<file path="config.mk">
export PLATFORM = asap7
export DESIGN_NAME = cpu_reg_file_flat
export DESIGN_NICKNAME = d
export VERILOG_FILES = /design/src/rtl/cpu_reg_file_if.sv /design/src/rtl/cpu_reg_file.sv /design/src/flat_wrapper.sv
export SDC_FILE = /design/constraint.sdc
export NUM_CORES = 1
export LEC_CHECK = 0
export BUFFER_PORTS_ARGS = -buffer_cell BUFx2_ASAP7_75t_R
export CAP_MARGIN = 20
export CORE_ASPECT_RATIO = 1.4
export CORE_UTILIZATION = 35
export CORNER = BC
export CTS_BUF_LIST = BUFx16f_ASAP7_75t_R
export CTS_CLUSTER_DIAMETER = 25
export CTS_CLUSTER_SIZE = 8
export DETAILED_ROUTE_END_ITERATION = 6
export HOLD_SLACK_MARGIN = 5.0
export PLACE_DENSITY = 0.54
export SETUP_SLACK_MARGIN = 2.0
export SLEW_MARGIN = 20
export SYNTH_ARGS = -nofsm -noshare
export SYNTH_HDL_FRONTEND = slang
export SYNTH_SLANG_ARGS = --single-unit
</file>
<file path="constraint.sdc">
# times in ps, capacitances in fF
create_clock -name clk -period 360 [get_ports clk]
set_clock_uncertainty 5 [all_clocks]
set_input_delay 54 -clock clk [delete_from_list [all_inputs] [get_ports clk]]
set_output_delay 54 -clock clk [all_outputs]
set_load 1 [all_outputs]
</file>
<file path="src/rtl/cpu_reg_file_if.sv">
// cpu_reg_file_if
// Bundles the update controls going into the architectural register bank
// and the eight register buses (plus sp_wrap) coming back out of it.
// master : the control unit. It drives the update strobes and reads the buses.
// slave  : the register bank. It receives the strobes and drives the buses.
// Signals:
//   wr_en/wr_sel/wr_data    write-back strobe, target register, value
//   sp_inc/sp_dec/pc_inc    stack pointer and program counter steps
//   flag_mask/flag_data     masked update of P
//   a_out..tmp_out          register contents (mux inputs in0..in7)
//   sp_wrap                 one-cycle pulse after an SP wrap-around
interface cpu_reg_file_if #(
  parameter int REG_WIDTH = 8
);
  logic                 wr_en;
  logic [2:0]           wr_sel;
  logic [REG_WIDTH-1:0] wr_data;
  logic                 sp_inc;
  logic                 sp_dec;
  logic                 pc_inc;
  logic [7:0]           flag_mask;
  logic [7:0]           flag_data;
  logic [REG_WIDTH-1:0] a_out;
  logic [REG_WIDTH-1:0] x_out;
  logic [REG_WIDTH-1:0] y_out;
  logic [REG_WIDTH-1:0] sp_out;
  logic [REG_WIDTH-1:0] pcl_out;
  logic [REG_WIDTH-1:0] pch_out;
  logic [REG_WIDTH-1:0] p_out;
  logic [REG_WIDTH-1:0] tmp_out;
  logic                 sp_wrap;

  modport master (
    output wr_en, wr_sel, wr_data, sp_inc, sp_dec, pc_inc, flag_mask, flag_data,
    input  a_out, x_out, y_out, sp_out, pcl_out, pch_out, p_out, tmp_out, sp_wrap
  );

  modport slave (
    input  wr_en, wr_sel, wr_data, sp_inc, sp_dec, pc_inc, flag_mask, flag_data,
    output a_out, x_out, y_out, sp_out, pcl_out, pch_out, p_out, tmp_out, sp_wrap
  );
endinterface

</file>
<file path="src/rtl/cpu_reg_file.sv">
// cpu_reg_file
// Architectural register bank of the 6502-compatible core. It holds A, X, Y,
// SP, PCL, PCH, P and TMP, and drives them as eight parallel registered buses
// into the operand mux. Write-back, SP step, 16-bit PC increment and the
// masked flag update all take effect on the same rising edge.
// Ports:
//   clk    system clock; all state updates on its rising edge
//   rst_n  asynchronous, active-low reset
//   bus    cpu_reg_file_if.slave (update controls in, register buses out)
module cpu_reg_file #(
  parameter int          REG_WIDTH = 8,
  parameter logic [15:0] RESET_PC  = 16'hFFFC,
  parameter logic [7:0]  RESET_SP  = 8'hFD
) (
  input  logic          clk,
  input  logic          rst_n,
  cpu_reg_file_if.slave bus
);

  localparam logic [REG_WIDTH-1:0] P_RESET = REG_WIDTH'(8'h34);
  // P bit 5 is unused on the 6502 and always reads as 1.
  localparam logic [REG_WIDTH-1:0] P_BIT5  = REG_WIDTH'(8'h20);
  localparam logic [REG_WIDTH-1:0] ONE     = REG_WIDTH'(1);

  logic [REG_WIDTH-1:0]   a_q, x_q, y_q, sp_q, pcl_q, pch_q, p_q, tmp_q;
  logic                   sp_wrap_q;

  logic [7:0]             wr_hit;
  logic [REG_WIDTH-1:0]   sp_next, pcl_next, pch_next, p_next;
  logic                   sp_wrap_next;
  logic [2*REG_WIDTH-1:0] pc_sum;
  logic [REG_WIDTH-1:0]   mask_w, fdata_w;

  // Next-state logic for the registers that have more than one update path.
  // A write-back always has priority over the increment/step/flag paths.
  always_comb begin
    wr_hit = '0;
    if (bus.wr_en) wr_hit[bus.wr_sel] = 1'b1;

    sp_next      = sp_q;
    sp_wrap_next = 1'b0;
    if (wr_hit[3]) begin
      sp_next = bus.wr_data;
    end else if (bus.sp_inc && !bus.sp_dec) begin
      sp_next      = sp_q + ONE;
      sp_wrap_next = (sp_q == '1);
    end else if (bus.sp_dec && !bus.sp_inc) begin
      sp_next      = sp_q - ONE;
      sp_wrap_next = (sp_q == '0);
    end

    // A write to either PC byte cancels the increment for the whole cycle,
    // so the byte that is not written simply holds.
    pc_sum   = {pch_q, pcl_q} + (2*REG_WIDTH)'(1);
    pcl_next = pcl_q;
    pch_next = pch_q;
    if (wr_hit[4] || wr_hit[5]) begin
      if (wr_hit[4]) pcl_next = bus.wr_data;
      if (wr_hit[5]) pch_next = bus.wr_data;
    end else if (bus.pc_inc) begin
      {pch_next, pcl_next} = pc_sum;
    end

    mask_w  = REG_WIDTH'(bus.flag_mask);
    fdata_w = REG_WIDTH'(bus.flag_data);
    if (wr_hit[6]) begin
      p_next = bus.wr_data | P_BIT5;
    end else begin
      p_next = (p_q & ~mask_w) | (fdata_w & mask_w) | P_BIT5;
    end
  end

  // Register bank. Everything holds while rst_n is low.
  always_ff @(posedge clk or negedge rst_n) begin
    if (!rst_n) begin
      a_q       <= '0;
      x_q       <= '0;
      y_q       <= '0;
      sp_q      <= REG_WIDTH'(RESET_SP);
      pcl_q     <= REG_WIDTH'(RESET_PC[7:0]);
      pch_q     <= REG_WIDTH'(RESET_PC[15:8]);
      p_q       <= P_RESET;
      tmp_q     <= '0;
      sp_wrap_q <= 1'b0;
    end else begin
      if (wr_hit[0]) a_q   <= bus.wr_data;
      if (wr_hit[1]) x_q   <= bus.wr_data;
      if (wr_hit[2]) y_q   <= bus.wr_data;
      if (wr_hit[7]) tmp_q <= bus.wr_data;
      sp_q      <= sp_next;
      pcl_q     <= pcl_next;
      pch_q     <= pch_next;
      p_q       <= p_next;
      sp_wrap_q <= sp_wrap_next;
    end
  end

  assign bus.a_out   = a_q;
  assign bus.x_out   = x_q;
  assign bus.y_out   = y_q;
  assign bus.sp_out  = sp_q;
  assign bus.pcl_out = pcl_q;
  assign bus.pch_out = pch_q;
  assign bus.p_out   = p_q;
  assign bus.tmp_out = tmp_q;
  assign bus.sp_wrap = sp_wrap_q;

endmodule

</file>
<file path="src/flat_wrapper.sv">
// flat-port wrapper written by rule: the top's interface ports become plain ports
module cpu_reg_file_flat 
#(
  parameter int          REG_WIDTH = 8,
  parameter logic [15:0] RESET_PC  = 16'hFFFC,
  parameter logic [7:0]  RESET_SP  = 8'hFD
)
  (clk, rst_n, bus_wr_en, bus_wr_sel, bus_wr_data, bus_sp_inc, bus_sp_dec, bus_pc_inc, bus_flag_mask, bus_flag_data, bus_a_out, bus_x_out, bus_y_out, bus_sp_out, bus_pcl_out, bus_pch_out, bus_p_out, bus_tmp_out, bus_sp_wrap);
  cpu_reg_file_if #(.REG_WIDTH(REG_WIDTH)) bus_i ();
  input  logic clk;
  input  logic rst_n;
  input wire logic [$bits(bus_i.wr_en)-1:0] bus_wr_en;
  input wire logic [$bits(bus_i.wr_sel)-1:0] bus_wr_sel;
  input wire logic [$bits(bus_i.wr_data)-1:0] bus_wr_data;
  input wire logic [$bits(bus_i.sp_inc)-1:0] bus_sp_inc;
  input wire logic [$bits(bus_i.sp_dec)-1:0] bus_sp_dec;
  input wire logic [$bits(bus_i.pc_inc)-1:0] bus_pc_inc;
  input wire logic [$bits(bus_i.flag_mask)-1:0] bus_flag_mask;
  input wire logic [$bits(bus_i.flag_data)-1:0] bus_flag_data;
  output wire logic [$bits(bus_i.a_out)-1:0] bus_a_out;
  output wire logic [$bits(bus_i.x_out)-1:0] bus_x_out;
  output wire logic [$bits(bus_i.y_out)-1:0] bus_y_out;
  output wire logic [$bits(bus_i.sp_out)-1:0] bus_sp_out;
  output wire logic [$bits(bus_i.pcl_out)-1:0] bus_pcl_out;
  output wire logic [$bits(bus_i.pch_out)-1:0] bus_pch_out;
  output wire logic [$bits(bus_i.p_out)-1:0] bus_p_out;
  output wire logic [$bits(bus_i.tmp_out)-1:0] bus_tmp_out;
  output wire logic [$bits(bus_i.sp_wrap)-1:0] bus_sp_wrap;
  assign bus_i.wr_en = bus_wr_en;
  assign bus_i.wr_sel = bus_wr_sel;
  assign bus_i.wr_data = bus_wr_data;
  assign bus_i.sp_inc = bus_sp_inc;
  assign bus_i.sp_dec = bus_sp_dec;
  assign bus_i.pc_inc = bus_pc_inc;
  assign bus_i.flag_mask = bus_flag_mask;
  assign bus_i.flag_data = bus_flag_data;
  assign bus_a_out = bus_i.a_out;
  assign bus_x_out = bus_i.x_out;
  assign bus_y_out = bus_i.y_out;
  assign bus_sp_out = bus_i.sp_out;
  assign bus_pcl_out = bus_i.pcl_out;
  assign bus_pch_out = bus_i.pch_out;
  assign bus_p_out = bus_i.p_out;
  assign bus_tmp_out = bus_i.tmp_out;
  assign bus_sp_wrap = bus_i.sp_wrap;
  cpu_reg_file #(.REG_WIDTH(REG_WIDTH), .RESET_PC(RESET_PC), .RESET_SP(RESET_SP)) u_core (.clk(clk), .rst_n(rst_n), .bus(bus_i));
endmodule
</file>
After elaboration in Yosys (flattened, before gate mapping)
Index checks and enable logic that the tools add are counted.
Cells by class
  add/subtract/negate cells: 3
  multiply operators: 0
  divide/modulo/power cells: 0
  magnitude comparators: 2
  eq/ne operators: 3
  shift operators: 0
  muxes and demuxes: 16
  bitwise gates (word level): 4
  reduce and logical (&&, ||, !) cells: 11
Operators with widths (number)
  8-bit 2-to-1 mux: 11
  16-bit by 1-bit adder with 16-bit output (second input constant): 1
  8-bit AND: 2
  8-bit by 1-bit adder with 8-bit output (second input constant): 1
  8-bit equality test (second input constant): 1
  8-bit zero test: 1
  8-bit inverter: 1
  8-bit OR: 1
  8-bit by 1-bit subtractor with 8-bit output (second input constant): 1
  3-bit by 4-bit less-than comparator with 1-bit output (second input constant): 1
  1-bit 2-to-1 mux: 4
  2-bit by 1-bit != test with 1-bit output (second input constant): 2
  2-bit AND reduction: 2
  1-bit demux with 3-bit select: 1
  3-bit by 1-bit greater-or-equal comparator with 1-bit output (second input constant): 1
  1-bit logical AND: 3
  3-bit nonzero test: 1
  1-bit zero test: 2
  2-bit nonzero test: 1
  1-bit logical OR: 1
Word-level totals
  register bits after elaboration: 65
  bits in latches: 0
  RAM bits: 0
  ROM bits: 0
  input bits: 33
  memories kept: 0

Logic depth before layout (Yosys ltp)
Gate-level depths: netlist of run 1.
  depth after elaboration: 8
  depth in mapped cells: 9
  gate-level depth less buffers: 9

Least setup slack after synthesis of run 1
OpenSTA, ideal clock, no wires.
  path type: input to register
  start: input bus_sp_dec
  end: register u_core.sp_q[6] (netlist: u_core.bus.sp_out[6])
  data arrival time: 203.5 ps
  slack: 135.9 ps
  stages: 9
  buffers on the path: 0
  path through: INVx1 > NAND2x1 > INVx1 > FAx1 > INVx1 > OA211x2 > AO32x1 > AND4x1 > AOI221x1
Between the ends
  word-level cells in the longest chain between the ends: 4
  elaborated cells between the ends (all ways): 6
  those cells by class: mux: 2; reduce/logical: 4
RTL lines
  start: declaration: line flat_wrapper.sv:16  | input wire logic [$bits(bus_i.sp_dec)-1:0] bus_sp_dec;
  1-bit zero test: line cpu_reg_file.sv:44  | end else if (bus.sp_inc && !bus.sp_dec) begin
  1-bit logical AND: line cpu_reg_file.sv:44
  8-bit 2-to-1 mux: line cpu_reg_file.sv:44
  8-bit 2-to-1 mux: line cpu_reg_file.sv:42  | if (wr_hit[3]) begin
  end signal: assignment: line cpu_reg_file.sv:79  | sp_q <= REG_WIDTH'(RESET_SP);
  end signal: assignment: line cpu_reg_file.sv:90  | sp_q <= sp_next;
  end: declaration: line cpu_reg_file.sv:25  | logic [REG_WIDTH-1:0] a_q, x_q, y_q, sp_q, pcl_q, pch_q, p_q, tmp_q;
Parallel ways exist; a longest one is shown, timed or not.
A chain may end at the register's enable or synchronous reset.

Worst setup path in the final report of run 1
  start: register u_core.pcl_q[2] (netlist: u_core.bus.pcl_out[2])
  end: register u_core.pch_q[6] (netlist: u_core.bus.pch_out[6])
Between the ends
  word-level cells in the longest chain between the ends: 3
RTL lines
  start: declaration: line cpu_reg_file.sv:25
  start signal: assignment: line cpu_reg_file.sv:80  | pcl_q <= REG_WIDTH'(RESET_PC[7:0]);
  start signal: assignment: line cpu_reg_file.sv:91  | pcl_q <= pcl_next;
  16-bit by 1-bit adder with 16-bit output: line cpu_reg_file.sv:54  | pc_sum = {pch_q, pcl_q} + (2*REG_WIDTH)'(1);
  8-bit 2-to-1 mux: line cpu_reg_file.sv:60  | end else if (bus.pc_inc) begin
  8-bit 2-to-1 mux: line cpu_reg_file.sv:57  | if (wr_hit[4] || wr_hit[5]) begin
  end signal: assignment: line cpu_reg_file.sv:81  | pch_q <= REG_WIDTH'(RESET_PC[15:8]);
  end signal: assignment: line cpu_reg_file.sv:92  | pch_q <= pch_next;
  end: declaration: line cpu_reg_file.sv:25
Every way passes these cells. The select of a mux whose other input is x is not followed.

==> reports/qor.txt, run 1 <==
Total GRT Usage - 0.0745
DRC - 0
Pwr Density - 16500 nW/um^2
Die X - 12.4 um
Sequential area share after synthesis - 0.454
# fillers - 846
Placed insts - 650
Finished Cell Area - 68.0 sq um
WHS - 30.6 ps
Worst setup endpoint - u_core.bus.pch_out[6]
Vias in the first global route - 3982
Hold Path Class - input pin to async pin
Antenna Cells - 0
Global-route wire length before repair - 1960 um
WL M2 - 454 um
Global route overflow - 0
Worst-skew pair later-pin latency - 37 ps
Int Pwr - 758 uW
Req. time, crit path - 377 ps
First-iteration detailed-routing DRC count - 88
Largest family of logic cells by synthesized area - compound AO/OA/AOI/OAI gates
HPWL Detailed - 941 um
Row Count - 53
Fin crit share - 0.667
Most instantiated cells after synthesis - 85 x INVx1, 64 x DFFASRHQNx1, 52 x AO21x1, 33 x NOR2x1, 25 x OA21x2
Storage element area - 24.3 sq um
Reg2reg start - u_core.bus.pcl_out[2]
Compound-Gate Fraction of Synth Area - 0.230
FFs w/ async S/R, synth - 1.00
Worst-Margin Slew - 114 ps
RSZ-0062 raised after global routing - no
CP startpoint - u_core.bus.pcl_out[2]
Sequential Power Share - 0.362
Hold Vio Cnt, Final - 0
Post-CTS Setup Bufs - 0
I/O pin total - 98
Top cell type by total area after synthesis - DFFASRHQNx1
Final setup viols - 0
Psw - 362 uW
Setup CP Type - register to register
Distinct cells, synth - 36
Die ar. - 207 sq um
Simple-Gate Fraction of Synth Area - 0.194
Reg2Reg Setup Slack - 120 ps
Reg clk slew, reported paths - 9 ps
ANT nets after route - 0
Max Clk Rate - 4160 MHz
Synth Flop Type - DFFASRHQNx1
WL/cell - 1.87 um
Maximum VDD drop - 5.13 mV
Total CTS buffers - 9
Gate Count Post-Synth - 406
Via Count - 4182
Drt total wl - 1250 um
Final max-slew violation count - 0
Area share of fa/ha/maj cells after synthesis - 0.00382
Max-Cap Viols - 0
Clk buf depth - 2
Synth warn - 1
Hold-fix buffers at CTS - 0
Clock Sinks - 64
Synth top area cells - DFFASRHQNx1 45%, AO21x1 8.5%, INVx1 7.0%, NOR2x1 5.4%, OA21x2 4.8%
Count leader, synth - INVx1
Worst Path Arrival - 257 ps
Core ar. - 148 sq um
M4 wire len - 107 um
Leakage power - 31.7 nW
R2R Path End - u_core.bus.pch_out[6]
Area Growth Syn to Fin - 27.4%
Crit start category - register
Largest net degree at the start of global routing - 29
Logic pwr share - 0.323
CP Capture Type - register
Post-Syn Area per Cell - 0.132 sq um
Via/cell ratio - 6.28
Xor/xnor share of the synthesized area - 0.0150
Initial Util - 0.360
Die Ht - 16.6 um
Post-CTS sizing - 0
Post-layout min period - 240 ps
IO buf count - 94
Area of the multi-input gates - 23.6 sq um
Worst Path Max Fanout - 7
Share of layout cells above drive strength 1 - 0.295
DRT Pass-1 Iters - 2
Nets - 589
Root Driver - BUFx16f
DP Area - 64.7 sq um
Top cell type's share of synthesized area - 0.454
Setup tns final - 0 ps
Reg2Reg Depth - 5
Flops & latches, synth - 64
Cell Count, Final, Fillers Out - 666
Slew HR - 0.644
CTS tree - built
Status - completed
Placer congestion estimate - 0.531
Switching share of power - 0.324
M3 wire length - 630 um
Clock Power Share - 0.315
Mapped cell area - 53.4 sq um
Htree depth - 3
-- final cells by class --
type,count,share of cell area
flip-flops and latches,64,0.357
multi-input cells,233,0.348
clock buffers,9,0.0425
inverters,85,0.0547
tie cells,65,0.0418
clock inverters,7,0.00557
well taps,106,0.0455
repair buffers,97,0.105
-- metrics by stage --
stage,power (mW),utilization,setup WS (ps)
2_1_floorplan,0.655,-,136
3_3_place_gp,0.771,0.436,100
3_5_place_dp,0.773,0.436,99.2
4_1_cts,1.13,0.458,121
5_1_grt,1.16,0.458,116
6_report,1.12,0.458,120
-- power by group through the flow --
stage	clock (mW)	sequential (mW)	combinational (mW)
after global placement	0	0.409	0.362
final	0.352	0.406	0.362
after CTS	0.356	0.406	0.366
after global routing	0.364	0.412	0.384
after floorplan	0	0.390	0.265
after detailed placement	0	0.409	0.364
-- cell usage in the layout, fill, tap and decap left out, drive strengths merged --
cell type	netlist	final
AND5	1	1
DFFASRHQN	64	64
BUF	23	106
NAND2	23	23
OA21	25	25
OR3	9	9
OAI22	2	2
FA	1	1
NAND3	1	1
AO221	3	3
OR5	3	3
AND2	5	5
OA211	10	10
AND4	14	14
NOR2	33	33
AND3	6	6
AOI21	4	4
OR2	4	4
OA22	1	1
AO31	1	1
TIEHI	1	65
NOR3	1	1
OR4	11	11
AO21	53	53
AOI221	1	1
XNOR2	4	4
AO22	10	10
AOI22	2	2
AOI211	1	1
XOR2	1	1
INV	85	92
AO32	3	3
-- layer usage --
layer | part of all wire | up-vias | global-route usage
M4 | 0.086 | 66 | 0.0248
M5 | 0.044 | 0 | 0.0287
M1 | - | 1579 | -
M7 | 0 | - | 0
M6 | 0 | 0 | 0
M2 | 0.36 | 2290 | 0.160
M3 | 0.51 | 247 | 0.151
-- worst max-delay path, stage by stage, from the launching register on --
cell	delay, ps
DFFASRHQNx1	54
OR5x1	46
OR4x2	44
OR4x1	40
OAI22x1	14
AO22x2	19
-- how the worst min path moves through the flow --
stage | endpoint | slack (ps) | cells after the start
2_1_floorplan | u_core.bus.p_out[2] | 23 | 0
3_3_place_gp | u_core.bus.pcl_out[1] | 40 | 1
3_5_place_dp | u_core.bus.pcl_out[1] | 41 | 1
4_1_cts | u_core.bus.tmp_out[4] | 32 | 1
5_1_grt | u_core.bus.x_out[1] | 33 | 1
6_report | u_core.bus.x_out[1] | 31 | 1
-- sequential cells by signal, summed over array words and instances, names as in the netlist --
signal              cells
u_core.bus.sp_out       8
u_core.bus.sp_wrap      1
u_core.bus.pch_out      8
u_core.bus.p_out        7
u_core.bus.x_out        8
u_core.bus.tmp_out      8
u_core.bus.pcl_out      8
u_core.bus.a_out        8
u_core.bus.y_out        8
-- cell families (layout without fill, tap and decap cells) --
group,after synthesis,in the layout
XOR/XNOR,5,5
flip-flops,64,64
adder cells (fa/ha/maj),1,1
buffers and inverters,108,198
AO/OA/AOI/OAI,116,116
other,1,65
AND/OR/NAND/NOR,111,111
No activity file was read; power rests on OpenSTA's default activity.
==> inputs of run 2 (changes only) <==
Clock period 360 ps to 234 ps, I/O delays scaled along.
==> run 2 against run 1 <==
- total power grew 57%
- register-to-register slack worse by 110 ps
- clock-buffer cell count is the same
- critical endpoint unchanged
- setup slack got worse by 110 ps
- sequential cell count stayed put
- critical path type unchanged
- hold slack got worse by 16 ps
- utilization up 0.88 points
- largest cell class unchanged
- highest routed layer unchanged
==> reports/qor.txt, run 2 (synthesis gave the netlist of run 1 again) <==
Status - completed
Pwr Density - 25300 nW/um^2
Die ar. - 207 sq um
WHS - 14.6 ps
HPWL Detailed - 962 um
Reg2Reg Setup Slack - 10 ps
Total CTS buffers - 9
Die Ht - 16.6 um
Via/cell ratio - 6.38
Final max-slew violation count - 0
Antenna Cells - 0
Largest net degree at the start of global routing - 22
Vias in the first global route - 4188
Core ar. - 148 sq um
Die X - 12.4 um
Final setup viols - 0
DRC - 0
CP Capture Type - register
WL M2 - 467 um
Post-layout min period - 224 ps
Slew HR - 0.671
Fin crit share - 0.956
Worst-skew pair later-pin latency - 39 ps
Initial Util - 0.360
Cell Count, Final, Fillers Out - 679
Reg clk slew, reported paths - 9 ps
Row Count - 53
Setup tns final - 0 ps
Worst Path Max Fanout - 4
Max Clk Rate - 4470 MHz
Worst-Margin Slew - 105 ps
Placed insts - 663
Max-Cap Viols - 0
CP startpoint - u_core.bus.pcl_out[3]
Hold Vio Cnt, Final - 0
WL/cell - 1.90 um
R2R Path End - u_core.bus.pch_out[6]
ANT nets after route - 0
Via Count - 4330
Leakage power - 33.0 nW
M3 wire length - 656 um
Area Growth Syn to Fin - 29.8%
Clk buf depth - 2
Post-place setup slack - 8.33 ps
Global-route wire length before repair - 2060 um
Post-CTS sizing - 0
Clock Sinks - 64
I/O pin total - 98
Maximum VDD drop - 8.19 mV
Worst Path Arrival - 240 ps
Max incr delay on CP - 48 ps
Total GRT Usage - 0.0781
Placer congestion estimate - 0.522
Crit start category - register
Most frequent cells in the layout - 95 x BUFx2, 86 x INVx1, 65 x TIEHIx1
Drt total wl - 1290 um
Critical path's slowest cell - DFFASRHQNx1
Nets - 603
IO buf count - 94
DRT Pass-1 Iters - 4
Most common cell after layout, fill and taps aside - BUFx2
Post-CTS Setup Bufs - 0
Crit-path cells - OR5x1 > OR4x2 > OR4x1 > OAI22x1 > AO22x2
Hold Path Class - input pin to async pin
RSZ-0062 raised after global routing - no
First-iteration detailed-routing DRC count - 94
Htree depth - 3
Req. time, crit path - 250 ps
Setup CP Type - register to register
Reg2reg start - u_core.bus.pcl_out[3]
Share of layout cells above drive strength 1 - 0.312
Root Driver - BUFx16f
Tot Pwr - 1.76 mW
Setup slack after layout - 10.4 ps
Reg2Reg Depth - 5
CTS tree - built
Global route overflow - 0
M4 wire len - 108 um
==> run 2: cell count changes in the layout (fill, tap and decap cells not counted) <==
cell	delta
BUFx3	+11
INVx1	-1
BUFx2	+1
INVx2	-2
BUFx6f	+2
INVx3	+2
==> run 2: repair_timing <==
item                                    CTS  global route
hold buffers                              1             0
endpoints found under the setup margin    0             0
hold endpoints to repair                  8             0
==> run 2: worst max path at each step <==
stage,endpoint,slack [ps],cells after the start
after floorplan,u_core.bus.pch_out[6],11,5
after global placement,u_core.bus.sp_out[6],9,10
after detailed placement,u_core.bus.sp_out[6],8,10
after CTS,u_core.bus.pch_out[6],12,5
after global routing,u_core.bus.pch_out[6],8,5
final,u_core.bus.pch_out[6],10,5
==> run 2: layout make-up <==
cell class	count	area [sq um]
repair buffers	111	8.50
clock buffers	9	2.89
multi-input cells	233	23.6
well taps	106	3.09
clock inverters	6	0.365
flip-flops and latches	64	24.3
inverters	85	3.72
tie cells	65	2.84
fillers	851	79.1
==> run 2: power by group <==
group / switching (mW) / leakage (nW) / total, mW / internal [mW]
Sequential: 0.104 / 7.44 / 0.605 / 0.501
Clock: 0.191 / 3.15 / 0.548 / 0.357
Combinational: 0.275 / 22.4 / 0.603 / 0.329
==> run 2: worst max-delay path: cells and delay by family (launching register included) <==
family | cells | cell delay [ps]
AO/OA/AOI/OAI | 2 | 34
flip-flops | 1 | 48
AND/OR/NAND/NOR | 3 | 117
==> run 2: stage by stage <==
stage,instance area (sq um),util
floorplan,56.2,-
global placement,66.0,0.445
detailed placement,66.0,0.445
CTS,69.3,0.467
global route,69.3,0.467
finish,69.3,0.467
==> run 2: routing by layer <==
metal / part of all wire / vias to the layer above / track usage
M7: 0 / - / 0
M6: 0 / 0 / 0
M5: 0.043 / 0 / 0.0289
M4: 0.084 / 66 / 0.0238
M3: 0.51 / 249 / 0.159
M2: 0.36 / 2409 / 0.170
M1: - / 1606 / -
==> inputs of run 3 (changes only) <==
Settings changed: CELL_PAD_IN_SITES_DETAIL_PLACEMENT set to 2, CELL_PAD_IN_SITES_GLOBAL_PLACEMENT set to 2, PLACE_DENSITY 0.54 to 0.79.
==> run 3 against run 2 <==
- combinational power increased by 3%
- largest power group is now combinational cells
- sequential share of layout area decreased by 0.066 points
- global-route usage increased by 1.0 points
- die area unchanged
- largest cell class unchanged
- non-clock buffer count increased by 2
==> reports/qor.txt, run 3 (synthesis gave the netlist of run 1 again) <==
CP Buf/Inv Count - 0
Final setup viols - 0
Worst Path Arrival - 235 ps
Placer congestion estimate - 0.517
Sequential Power Share - 0.342
Global route overflow - 0
Via/cell ratio - 6.34
Crit-path cells - OR5x1 > OR4x2 > OR4x1 > OAI22x1 > AO22x2
DP Area - 66.1 sq um
IO buf count - 94
I/O pin total - 98
Hold Path Class - input pin to async pin
Max-Cap Viols - 0
Leakage power - 33.2 nW
Total CTS buffers - 9
Reg2reg start - u_core.bus.pcl_out[4]
Crit start category - register
DRT Pass-1 Iters - 4
First-iteration detailed-routing DRC count - 96
Storage element area - 24.3 sq um
Int Pwr - 1.19 mW
WL/cell - 2.18 um
Pwr Density - 25600 nW/um^2
Post-layout min period - 218 ps
Max Clk Rate - 4590 MHz
Worst-Margin Slew - 106 ps
Maximum VDD drop - 8.06 mV
Via Count - 4326
Switching share of power - 0.330
Most common cell after layout, fill and taps aside - BUFx2
DRC - 0
Most frequent cells in the layout - 95 x BUFx2, 88 x INVx1, 65 x TIEHIx1
Antenna Cells - 0
WHS - 11.0 ps
Die ar. - 207 sq um
Fin crit share - 0.930
Total GRT Usage - 0.0884
Req. time, crit path - 252 ps
RSZ-0062 raised after global routing - no
Reg clk slew, reported paths - 8 ps
Logic pwr share - 0.349
Root Driver - BUFx16f
ANT nets after route - 0
Setup tns final - 0 ps
Psw - 586 uW
Final max-slew violation count - 0
Status - completed
Share of layout cells above drive strength 1 - 0.313
CP Capture Type - register
HPWL Detailed - 1100 um
Post-CTS Setup Bufs - 0
Setup CP Type - register to register
Area Growth Syn to Fin - 30.1%
Hold-fix buffers at CTS - 1
Largest net degree at the start of global routing - 26
Global-route wire length before repair - 2300 um
Finished Cell Area - 69.4 sq um
Post-CTS sizing - 0
Slew HR - 0.667
Clock Power Share - 0.309
Vias in the first global route - 4407
Reg2Reg Depth - 5
Die X - 12.4 um
Drt total wl - 1490 um
Top Family by Delay on Critical Path - simple AND/OR/NAND/NOR gates
Final Util - 0.468
Clk buf depth - 2
Core ar. - 148 sq um
Worst-skew pair later-pin latency - 37 ps
Htree depth - 3
Hold Vio Cnt, Final - 0
# fillers - 1058
CTS tree - built
Worst Path Max Fanout - 4
Critical path's slowest cell - DFFASRHQNx1
Max incr delay on CP - 46 ps
Area of the multi-input gates - 23.6 sq um
Initial Util - 0.360
Clock Sinks - 64
Die Ht - 16.6 um
R2R Path End - u_core.bus.pch_out[6]
Nets - 605
Reg2Reg Setup Slack - 16 ps
Row Count - 53
==> run 3: cell count changes in the layout (fill, tap and decap cells not counted), sizes merged <==
cell  change
BUF       +2
INV       +1
==> run 3: how the worst max path moves through the flow <==
stage	startpoint	end	slack [ps]	cells past startpoint
after floorplan	u_core.bus.pcl_out[2]	u_core.bus.pch_out[6]	11	5
after global placement	bus_sp_dec	u_core.bus.sp_out[6]	10	10
after detailed placement	bus_sp_dec	u_core.bus.sp_out[6]	7	10
after CTS	u_core.bus.pcl_out[4]	u_core.bus.pch_out[6]	17	5
after global routing	u_core.bus.pcl_out[4]	u_core.bus.pch_out[6]	12	5
final	u_core.bus.pcl_out[4]	u_core.bus.pch_out[6]	16	5
==> run 3: per-stage QoR <==
stage	setup slack [ps]	total power, mW	std cells
5_1_grt	11.7	1.83	682
3_5_place_dp	7.21	1.23	665
2_1_floorplan	11.0	1.01	470
6_report	16.3	1.78	682
4_1_cts	17.1	1.79	682
3_3_place_gp	10.5	1.22	665
==> run 3: area by class of cell <==
cell class	count	area share
tie	65	0.0409
inverter	85	0.0535
tap	106	0.0445
clock buffer	9	0.0416
sequential	64	0.349
multi-input combinational	233	0.341
clock inverter	7	0.00546
timing repair buffer	113	0.124
==> run 3: routing by layer <==
layer  vias to the layer above  track usage  wire (um)
M7                           -            0          0
M6                           0            0          0
M5                           0       0.0330         73
M4                          64       0.0232        106
M3                         230        0.195        804
M2                        2421        0.176        504
M1                        1611            -          -
==> run 3: power groups by stage <==
| stage | Sequential, mW | Clock [mW] | Combinational (mW) |
|---|---|---|---|
| after floorplan | 0.600 | 0 | 0.407 |
| after CTS | 0.607 | 0.551 | 0.627 |
| after detailed placement | 0.610 | 0 | 0.623 |
| after global placement | 0.608 | 0 | 0.611 |
| final | 0.607 | 0.549 | 0.621 |
| after global routing | 0.614 | 0.566 | 0.654 |
